$ cat src/rtl/riscv_defines.sv
// Shared definitions for the load/store unit: access size codes, FSM states, request metadata.
// Latency: n/a (types, constants and a pure helper function only).
// Backpressure: n/a.
package riscv_defines;

   // Access size encodings as driven on lsu_size_i
   localparam logic [1:0] LSU_BYTE = 2'b00;
   localparam logic [1:0] LSU_HALF = 2'b01;
   localparam logic [1:0] LSU_WORD = 2'b10;
   localparam logic [1:0] LSU_ILL  = 2'b11;

   // Controller states; anything other than IDLE means the pipeline must stall
   typedef enum logic [1:0] {
      IDLE        = 2'b00,
      REQ         = 2'b01,
      WAIT_RVALID = 2'b10
   } lsu_state_e;

   // Per-transaction attributes kept for the whole flight of a request
   typedef struct packed {
      logic       we;
      logic [1:0] size;
      logic       sext;
      logic [1:0] off;
   } lsu_meta_t;

   // True when the access cannot be issued: illegal size or natural-alignment violation
   function automatic logic lsu_misaligned(input logic [1:0] size, input logic [1:0] off);
      logic bad;
      case (size)
         LSU_BYTE: bad = 1'b0;
         LSU_HALF: bad = off[0];
         LSU_WORD: bad = |off;
         default:  bad = 1'b1;
      endcase
      return bad;
   endfunction

endpackage

$ cat src/rtl/lsu_align.sv
// Lane steering for the LSU: store byte enables/lane shift and load extract + sign/zero extend.
// Latency: purely combinational, zero cycles.
// Backpressure: none; outputs follow inputs every cycle.
module lsu_align
   import riscv_defines::*;
#(
   parameter int WORD_WIDTH = 32
) (
   input  logic [1:0]            i_st_size,
   input  logic [1:0]            i_st_off,
   input  logic [WORD_WIDTH-1:0] i_st_wdata,
   output logic [3:0]            o_st_be,
   output logic [WORD_WIDTH-1:0] o_st_wdata,
   output logic                  o_st_err,
   input  logic [1:0]            i_ld_size,
   input  logic                  i_ld_sext,
   input  logic [1:0]            i_ld_off,
   input  logic [WORD_WIDTH-1:0] i_ld_rdata,
   output logic [WORD_WIDTH-1:0] o_ld_data
);

   logic [WORD_WIDTH-1:0] w_ld_shifted;
   logic                  w_ld_sign;

   assign o_st_err     = lsu_misaligned(i_st_size, i_st_off);
   // Store data is LSB-justified from the core; move it up to the addressed lane
   assign o_st_wdata   = i_st_wdata << {i_st_off, 3'b000};
   // Bring the addressed lane down to bit 0 before truncation
   assign w_ld_shifted = i_ld_rdata >> {i_ld_off, 3'b000};

   // Byte enables select exactly the lanes touched by the access
   always_comb begin
      o_st_be = 4'b0000;
      case (i_st_size)
         LSU_BYTE: o_st_be = 4'b0001 << i_st_off;
         LSU_HALF: o_st_be = i_st_off[1] ? 4'b1100 : 4'b0011;
         LSU_WORD: o_st_be = 4'b1111;
         default:  o_st_be = 4'b0000;
      endcase
   end

   // Truncate to access size, then replicate the top kept bit (signed) or zeros (unsigned)
   always_comb begin
      o_ld_data = w_ld_shifted;
      w_ld_sign = 1'b0;
      case (i_ld_size)
         LSU_BYTE: begin
            w_ld_sign = i_ld_sext & w_ld_shifted[7];
            o_ld_data = {{(WORD_WIDTH-8){w_ld_sign}}, w_ld_shifted[7:0]};
         end
         LSU_HALF: begin
            w_ld_sign = i_ld_sext & w_ld_shifted[15];
            o_ld_data = {{(WORD_WIDTH-16){w_ld_sign}}, w_ld_shifted[15:0]};
         end
         default: o_ld_data = w_ld_shifted;
      endcase
   end

endmodule

$ cat src/rtl/lsu_ctrl.sv
// Load/store controller: accepts one request from execute, drives a req/gnt/rvalid data-memory port.
// Latency: accept -> lsu_done_o in 3 cycles minimum; misaligned/illegal -> lsu_err_o the next cycle.
// Backpressure: lsu_busy_o stalls the pipeline; grant and rvalid may each be withheld indefinitely.
module lsu_ctrl
   import riscv_defines::*;
#(
   parameter int WORD_WIDTH = 32
) (
   input  logic                  clk,
   input  logic                  rst_n,
   input  logic                  lsu_req_i,
   input  logic                  lsu_we_i,
   input  logic [1:0]            lsu_size_i,
   input  logic                  lsu_sign_ext_i,
   input  logic [WORD_WIDTH-1:0] lsu_addr_i,
   input  logic [WORD_WIDTH-1:0] lsu_wdata_i,
   output logic                  lsu_busy_o,
   output logic                  lsu_done_o,
   output logic                  lsu_err_o,
   output logic [WORD_WIDTH-1:0] lsu_rdata_o,
   output logic                  data_req_o,
   output logic                  data_we_o,
   output logic [WORD_WIDTH-1:0] data_addr_o,
   output logic [WORD_WIDTH-1:0] data_wdata_o,
   output logic [3:0]            data_be_o,
   input  logic                  data_gnt_i,
   input  logic                  data_rvalid_i,
   input  logic [WORD_WIDTH-1:0] data_rdata_i
);

   lsu_state_e            r_state;
   lsu_state_e            w_state_nxt;
   lsu_meta_t             r_meta;
   logic [WORD_WIDTH-1:0] r_addr;
   logic [WORD_WIDTH-1:0] r_wdata;
   logic [3:0]            r_be;
   logic [WORD_WIDTH-1:0] r_rdata;
   logic                  r_done;
   logic                  r_err;

   logic                  w_accept;
   logic                  w_go_req;
   logic                  w_err_req;
   logic                  w_rsp;
   logic                  w_busy;
   logic                  w_data_req;
   logic [3:0]            w_st_be;
   logic [WORD_WIDTH-1:0] w_st_wdata;
   logic                  w_st_err;
   logic [WORD_WIDTH-1:0] w_ld_data;

   // Requests are only looked at in IDLE; a busy controller simply ignores them
   assign w_accept  = (r_state == IDLE) & lsu_req_i;
   assign w_go_req  = w_accept & ~w_st_err;
   assign w_err_req = w_accept &  w_st_err;
   // rvalid outside WAIT_RVALID is stray and must not complete anything
   assign w_rsp     = (r_state == WAIT_RVALID) & data_rvalid_i;

   lsu_align #(
      .WORD_WIDTH (WORD_WIDTH)
   ) u_align (
      .i_st_size  (lsu_size_i),
      .i_st_off   (lsu_addr_i[1:0]),
      .i_st_wdata (lsu_wdata_i),
      .o_st_be    (w_st_be),
      .o_st_wdata (w_st_wdata),
      .o_st_err   (w_st_err),
      .i_ld_size  (r_meta.size),
      .i_ld_sext  (r_meta.sext),
      .i_ld_off   (r_meta.off),
      .i_ld_rdata (data_rdata_i),
      .o_ld_data  (w_ld_data)
   );

   // State register; reset abandons any transaction in flight
   always_ff @(posedge clk or negedge rst_n) begin
      if (!rst_n) r_state <= IDLE;
      else        r_state <= w_state_nxt;
   end

   // Next-state and state-decoded outputs
   always_comb begin
      w_state_nxt = r_state;
      w_busy      = 1'b1;
      w_data_req  = 1'b0;
      case (r_state)
         IDLE: begin
            w_busy = 1'b0;
            if (w_go_req) w_state_nxt = REQ;
         end
         REQ: begin
            w_data_req = 1'b1;
            if (data_gnt_i) w_state_nxt = WAIT_RVALID;
         end
         WAIT_RVALID: begin
            if (data_rvalid_i) w_state_nxt = IDLE;
         end
         default: w_state_nxt = IDLE;
      endcase
   end

   // Capture the request on a legal accept; held unchanged until the next accept so the
   // memory-side address/be/wdata stay stable for the whole REQ phase
   always_ff @(posedge clk or negedge rst_n) begin
      if (!rst_n) begin
         r_meta  <= '0;
         r_addr  <= '0;
         r_wdata <= '0;
         r_be    <= 4'b0000;
      end else if (w_go_req) begin
         r_meta.we   <= lsu_we_i;
         r_meta.size <= lsu_size_i;
         r_meta.sext <= lsu_sign_ext_i;
         r_meta.off  <= lsu_addr_i[1:0];
         r_addr      <= {lsu_addr_i[WORD_WIDTH-1:2], 2'b00};
         r_wdata     <= w_st_wdata;
         r_be        <= w_st_be;
      end
   end

   // One-cycle completion and error pulses; they come from disjoint states so never overlap
   always_ff @(posedge clk or negedge rst_n) begin
      if (!rst_n) begin
         r_done <= 1'b0;
         r_err  <= 1'b0;
      end else begin
         r_done <= w_rsp;
         r_err  <= w_err_req;
      end
   end

   // Load result is updated only when a load completes; stores leave it untouched
   always_ff @(posedge clk or negedge rst_n) begin
      if (!rst_n)                    r_rdata <= '0;
      else if (w_rsp && !r_meta.we)  r_rdata <= w_ld_data;
   end

   assign lsu_busy_o   = w_busy;
   assign lsu_done_o   = r_done;
   assign lsu_err_o    = r_err;
   assign lsu_rdata_o  = r_rdata;
   assign data_req_o   = w_data_req;
   assign data_we_o    = r_meta.we;
   assign data_addr_o  = r_addr;
   assign data_wdata_o = r_wdata;
   assign data_be_o    = r_be;

endmodule

$ cat config.mk
export PLATFORM = ihp-sg13g2
export DESIGN_NAME = lsu_ctrl
export DESIGN_NICKNAME = d
export VERILOG_FILES = /design/src/rtl/riscv_defines.sv /design/src/rtl/lsu_align.sv /design/src/rtl/lsu_ctrl.sv
export SDC_FILE = /design/constraint.sdc
export NUM_CORES = 1
export LEC_CHECK = 0
export BUFFER_PORTS_ARGS = -buffer_cell sg13g2_buf_1
export CORE_MARGIN = 20
export CORE_UTILIZATION = 41
export DETAILED_ROUTE_END_ITERATION = 10
export GPL_ROUTABILITY_DRIVEN = 0
export GPL_TIMING_DRIVEN = 0
export PLACE_DENSITY = 0.68
export RECOVER_POWER = 50
export SLEW_MARGIN = 20
export SYNTH_ARGS = -nofsm -noshare
export SYNTH_HDL_FRONTEND = slang
export SYNTH_SLANG_ARGS = --single-unit
$ cat constraint.sdc
create_clock -name clk -period 1.35 [get_ports clk]
set_input_delay 0.135 -clock clk [delete_from_list [all_inputs] [get_ports clk]]
set_output_delay 0.135 -clock clk [all_outputs]
set_load 0.02 [all_outputs]
==> impl_metrics.py, run 1 <==
metrics = {
    "run_status": {
        "status": "finished, violations left",
        "violations": "max-fanout violations",
    },
    "power": {
        "p_total_mw": 12.80,
        "p_per_area_nw_per_um2": 1026,
        "vdd_drop_max_mv": 10.27,
        "p_leak_nw": 759.4,
    },
    "die": {
        "n_tap_cell": 0,
        "die_area_sq_um": 37610,
        "die_w_um": 193.9,
        "core_area_sq_um": 23220,
        "die_h_um": 193.9,
        "start_util_pct": 41.83,
        "io_pins": 210,
        "rows": 40,
    },
    "timing": {
        "final.period_utilization_pct": 95.65,
        "clock.fmax_ghz": 0.7744,
        "clock_skew_ns": 0.002316,
        "maxSlewViolCount": 0,
        "max_slew_margin_pct": 89.50,
        "min_period_ns": 1.291,
        "drv_fanout": 1,
        "tightest_slew_ns": 0.2633,
        "holdWs_ns": 0.02599,
        "hold_violations": 0,
        "setup_viol": 0,
        "worst_slack_ns": 0.05873,
    },
    "final_layout": {
        "antenna_cells": 0,
        "finalNetCount": 870,
        "final_cells": 767,
        "area_growth_pct": 28.46,
        "drive_gt1_share_pct": 7.562,
    },
    "yosys": {
        "syn_area_sq_um": 9714,
        "ys_types": 27,
        "syn_avg_cell_area_sq_um": 20.03,
        "synthCells": 485,
        "yosysWarnings": 1,
        "synth-seq-cells": 108,
        "ys_seq_area_share_pct": 54.47,
    },
    "worst_hold_path": {
        "hold_path_class": "input pin to flop",
    },
    "clock_network": {
        "clk_latency_ns": 0.29,
        "cts_tree": "built",
        "numClockSinks": 108,
        "clk_pin_slew_ns": 0.03,
        "htreeDepth": 4,
        "cts_buffer_depth": 2,
        "cts_buffers": 17,
        "root_buffer": "buf_8",
    },
    "worst_setup_path": {
        "worstPathRequired_ns": 1.52,
        "crit_arrival_ns": 1.47,
        "path_class": "flop to flop",
        "end_kind": "flop",
        "critPathMaxFanout": 8,
        "critPathLaunchType": "flop",
    },
    "detailed_routing": {
        "drt_iter0_markers": 288,
        "via_count": 4457,
        "dr_wl_metal4_mm": 1.038,
        "post-route-drc-count": 0,
        "routed_via_density": 5.811,
        "ant_nets": 0,
        "wl_mm": 24.64,
        "detailedRoute.firstPassIterationCount": 4,
        "wire_per_inst_um": 32.13,
        "wl_metal2_mm": 12.36,
        "dr_wl_metal3_mm": 11.24,
    },
    "placement": {
        "placed_cells": 743,
        "hpwl_mm": 20.91,
        "pre_cts_slack_ns": -0.5071,
        "port_buffers": 205,
    },
    "grt": {
        "grt_pass1_vias": 4942,
        "grt_use_total_pct": 8.771,
        "antenna_found_initial": 0,
        "grt_pass1_wl_mm": 36.17,
        "grt_overflow": 0,
        "grt_max_degree": 17,
    },
    "run": {
        "cap_viol_max_count": 0,
    },
}
final cells by class:
class	instances	area, sq um
Clock inverter	4	21.77
Fill cell	1268	10740
Timing Repair Buffer	261	1992
Sequential cell	108	5291
Buffer	37	479.0
Multi-Input combinational cell	323	3850
Tie cell	2	14.52
Inverter	15	81.65
Clock buffer	17	749.3
worst max-delay path, cell delays in order (launching register included):
cell and delay [ns]:
dfrbpq_1 0.19, buf_8 0.08, buf_8 0.07, nor2b_2 0.13
buf_8 0.10, a221oi_1 0.06, or4_1 0.25, buf_8 0.09
buf_8 0.07, buf_4 0.08, nand3_1 0.04
state kept, by name, indices dropped and copies added, names as in the netlist:
signal        cells
data_addr_o      30
data_be_o         4
data_wdata_o     32
data_we_o         1
lsu_done_o        1
lsu_err_o         1
lsu_rdata_o      32
r_meta            5
r_state           2
what timing repair did:
action,4_1_cts,5_1_grt
setup buffers,1,2
hold buffers,1,0
endpoints found under the setup margin,72,69
pin swaps,1,2
hold endpoints to repair,1,0
resized for setup,16,9
cell usage after synthesis:
cell	n	area, sq um
a21oi_1	30	272.2
a21oi_2	1	14.52
a221oi_1	1	14.52
a22oi_1	17	184.4
and2_1	17	154.2
and3_1	1	12.70
buf_1	14	101.6
buf_2	9	81.65
buf_4	6	87.09
buf_8	9	212.3
dfrbpq_1	108	5291
inv_1	15	81.65
mux2_1	104	1887
mux4_1	1	38.10
nand2_1	56	406.4
nand2b_1	3	27.22
nand3_1	33	299.4
nand3b_1	1	12.70
nor2_1	6	43.55
nor2_2	2	21.77
nor2b_1	11	99.79
nor2b_2	1	12.70
nor3_1	1	9.072
o21ai_1	25	226.8
or2_1	11	99.79
or4_1	1	14.52
tielo	1	7.258
final timing paths:
path / from / to / slack, ns / cells past startpoint
setup / recovery: r_meta[1] / lsu_rdata_o[28] / 0.06 / 10
hold / removal: lsu_addr_i[24] / data_addr_o[24] / 0.03 / 2
setup reg to reg: r_meta[1] / lsu_rdata_o[28] / 0.06 / 10
hold reg to reg: lsu_rdata_o[12] / lsu_rdata_o[12] / 0.30 / 2
max in group asynchronous: rst_n / lsu_rdata_o[19] / 0.42 / 5
min in group asynchronous: rst_n / data_wdata_o[12] / 0.21 / 2
metal layers:
metal,vias up,share of wire [%],global-route usage [%]
Metal1,2328,-,-
Metal2,1992,50,21.44
Metal3,137,46,14.18
Metal4,0,4.2,0.2641
Metal5,-,0,0
through the flow:
step | setup TNS [ns] | utilization [%] | cell area, sq um
CTS | 0 | 53.57 | 12440
global route | -0.004448 | 53.73 | 12480
finish | 0 | 53.73 | 12480
floorplan | 0 | - | 9722
detailed placement | -28.13 | 49.89 | 11590
global placement | -158.01 | 48.27 | 11210
report_power, final:
| part | internal [mW] | switching (mW) |
|---|---|---|
| Sequential | 6.08 | 0.425 |
| Combinational | 1.59 | 2.00 |
| Clock | 1.78 | 0.916 |
| Total | 9.45 | 3.34 |
cell families after synthesis:
logic type             synth area share [%]
and+or+nand+nor                       12.50
DFF                                   54.47
muxes                                 19.82
AOI/OAI and AO/OA                     7.334
buffers and inverters                 5.809
other                               0.07472
cells in the final DEF (no fill, tap or decap):
cell type      instances
buf_1                260
dfrbpq_1             108
mux2_1               104
nand2_1               56
nand3_1               33
a21oi_1               31
o21ai_1               25
inv_1                 19
and2_1                17
a22oi_1               17
buf_2                 16
buf_16                16
buf_8                 14
nor2b_1               11
or2_1                 11
buf_4                  8
nor2_1                 5
nor2_2                 3
nand2b_1               3
tielo                  2
and3_1                 1
nand3b_1               1
nor3_1                 1
nor2b_2                1
a221oi_1               1
mux4_1                 1
or4_1                  1
dlygate4sd3_1          1
Power figures use the tool's default switching activity.
==> run 2, diff against run 1 <==
Settings changed: CORE_ASPECT_RATIO set to 2.
==> impl_metrics.py, run 2 (same netlist as run 1, synthesis figures left out) <==
metrics = {
    "run_status": {
        "status": "finished, violations left",
        "violations": "max-fanout violations",
    },
    "die": {
        "die_w_um": 148.8,
        "rows": 56,
        "io_pins": 210,
        "die_area_sq_um": 38350,
        "die_h_um": 257.7,
        "n_tap_cell": 0,
        "core_area_sq_um": 22960,
        "start_util_pct": 42.30,
    },
    "detailed_routing": {
        "post-route-drc-count": 0,
        "via_count": 4807,
        "wire_per_inst_um": 35.08,
        "ant_nets": 0,
        "drt_iter0_markers": 331,
        "routed_via_density": 6.147,
        "wl_mm": 27.43,
        "detailedRoute.firstPassIterationCount": 4,
    },
    "run": {
        "cap_viol_max_count": 0,
    },
    "final_layout": {
        "final_cell_mix": "buf_1 (262), dfrbpq_1 (107), mux2_1 (104), nand2_1 (56), nand3_1 (33)",
        "final_cells": 782,
        "finalNetCount": 885,
        "area_growth_pct": 30.93,
        "antenna_cells": 0,
        "final_common_cell": "buf_1",
        "drive_gt1_share_pct": 7.801,
        "fill_cells": 1221,
        "final_util_pct": 55.39,
        "design_area_sq_um": 12720,
    },
    "timing": {
        "drv_fanout": 1,
        "hold_violations": 0,
        "clock_skew_ns": 0.01070,
        "setup_viol": 0,
        "min_period_ns": 1.306,
        "clock.fmax_ghz": 0.7660,
        "final.period_utilization_pct": 96.71,
        "rsz0062_at_grt": "no",
        "max_slew_margin_pct": 88.81,
        "maxSlewViolCount": 0,
        "tightest_slew_ns": 0.2805,
        "worst_slack_ns": 0.04446,
    },
    "grt": {
        "grt_use_total_pct": 9.689,
        "grt_overflow": 0,
        "grt_busiest_layer": "Metal2",
        "metal2_usage_pct": 24.77,
        "grt_max_degree": 17,
        "antenna_found_initial": 0,
        "grt_pass1_wl_mm": 38.94,
        "grt_pass1_vias": 4974,
        "grt_use_metal3_pct": 14.04,
        "grt_util_metal4_pct": 1.348,
    },
    "placement": {
        "port_buffers": 205,
        "pre_cts_slack_ns": -0.5686,
        "placed_cells": 742,
        "hpwl_mm": 22.63,
        "placed_area_sq_um": 11580,
    },
    "worst_setup_path": {
        "reg2reg_to": "lsu_rdata_o[30]",
        "r2r_slack_ns": 0.04,
        "worstPathRequired_ns": 1.53,
        "slowest_stage": "or4_1",
        "end_kind": "flop",
        "critPathLaunchType": "flop",
        "reg2reg_depth": 11,
        "crit_arrival_ns": 1.48,
        "crit_end": "lsu_rdata_o[30]",
        "cp_num_buf_inv": 7,
        "path_cells": "buf_8 -> buf_8 -> nor2b_2 -> buf_4 -> buf_8 -> a221oi_1 -> or4_1 -> buf_8 -> buf_8 -> buf_8 -> nand3_1",
        "path_class": "flop to flop",
        "cp_top_family": "buffers and inverters",
        "crit_top_cell": "buf_8",
        "crit_start": "r_meta[1]",
        "critPathMaxFanout": 8,
        "worst_path_largest_cell_delay_ns": 0.20,
        "r2r_start": "r_meta[1]",
        "cp_num_cells": 11,
    },
    "power": {
        "p_per_area_nw_per_um2": 1017,
        "vdd_drop_max_mv": 7.300,
        "p_leak_nw": 730.9,
    },
    "clock_network": {
        "clk_pin_slew_ns": 0.03,
        "numClockSinks": 108,
        "cts_buffer_depth": 2,
        "cts_buffers": 17,
        "root_buffer": "buf_8",
        "htreeDepth": 4,
        "cts_tree": "built",
        "clk_latency_ns": 0.30,
    },
    "worst_hold_path": {
        "hold_path_class": "input pin to flop",
    },
}
-- run 2: report_power, final --
part / switching [mW] / total [mW] / internal, mW
Combinational: 2.08 / 3.71 / 1.63
Clock: 0.939 / 2.72 / 1.78
Sequential: 0.427 / 6.51 / 6.08
Total: 3.45 / 12.9 / 9.49
-- run 2: how the worst min path moves through the flow --
stage	start	endpoint	slack, ns	cells past startpoint
after CTS	lsu_addr_i[10]	data_addr_o[10]	0.0009	2
after detailed placement	lsu_rdata_o[8]	lsu_rdata_o[8]	0.29	2
after floorplan	rst_n	data_addr_o[10]	0.23	0
after global routing	lsu_addr_i[27]	data_addr_o[27]	0.001	2
after global placement	lsu_rdata_o[14]	lsu_rdata_o[14]	0.29	2
final	lsu_sign_ext_i	r_meta[2]	0.03	2
-- run 2: area by class of cell --
| type | instances | area (sq um) | area share (%) |
|---|---|---|---|
| Sequential cell | 108 | 5293 | 41.61 |
| Multi-Input combinational cell | 323 | 3850 | 30.27 |
| Timing Repair Buffer | 275 | 2215 | 17.42 |
| Clock buffer | 17 | 749.3 | 5.892 |
| Buffer | 38 | 493.5 | 3.880 |
| Inverter | 15 | 81.65 | 0.6419 |
| Clock inverter | 4 | 21.77 | 0.1712 |
| Tie cell | 2 | 14.52 | 0.1141 |
-- run 2: repair_timing --
item / in CTS / in global routing
resized for setup: 19 / 12
pin swaps: 1 / 3
hold endpoints to repair: 10 / 2
hold buffers: 10 / 2
setup buffers: 0 / 7
endpoints found under the setup margin: 86 / 75
-- run 2: routing by layer --
metal   part of all wire, %  routed length (um)
Metal4                  7.8                2130
Metal2                   49               13510
Metal5                    0                   0
Metal3                   43               11790
-- run 2: metrics by stage --
stage	total power [mW]	hold WS (ns)	setup TNS, ns
after global routing	13.52	0.001337	0
after detailed placement	10.19	0.2907	-35.97
after CTS	13.04	0.0009382	0
after global placement	10.00	0.2870	-162.41
after floorplan	8.710	0.2255	0
final	12.94	0.02557	0
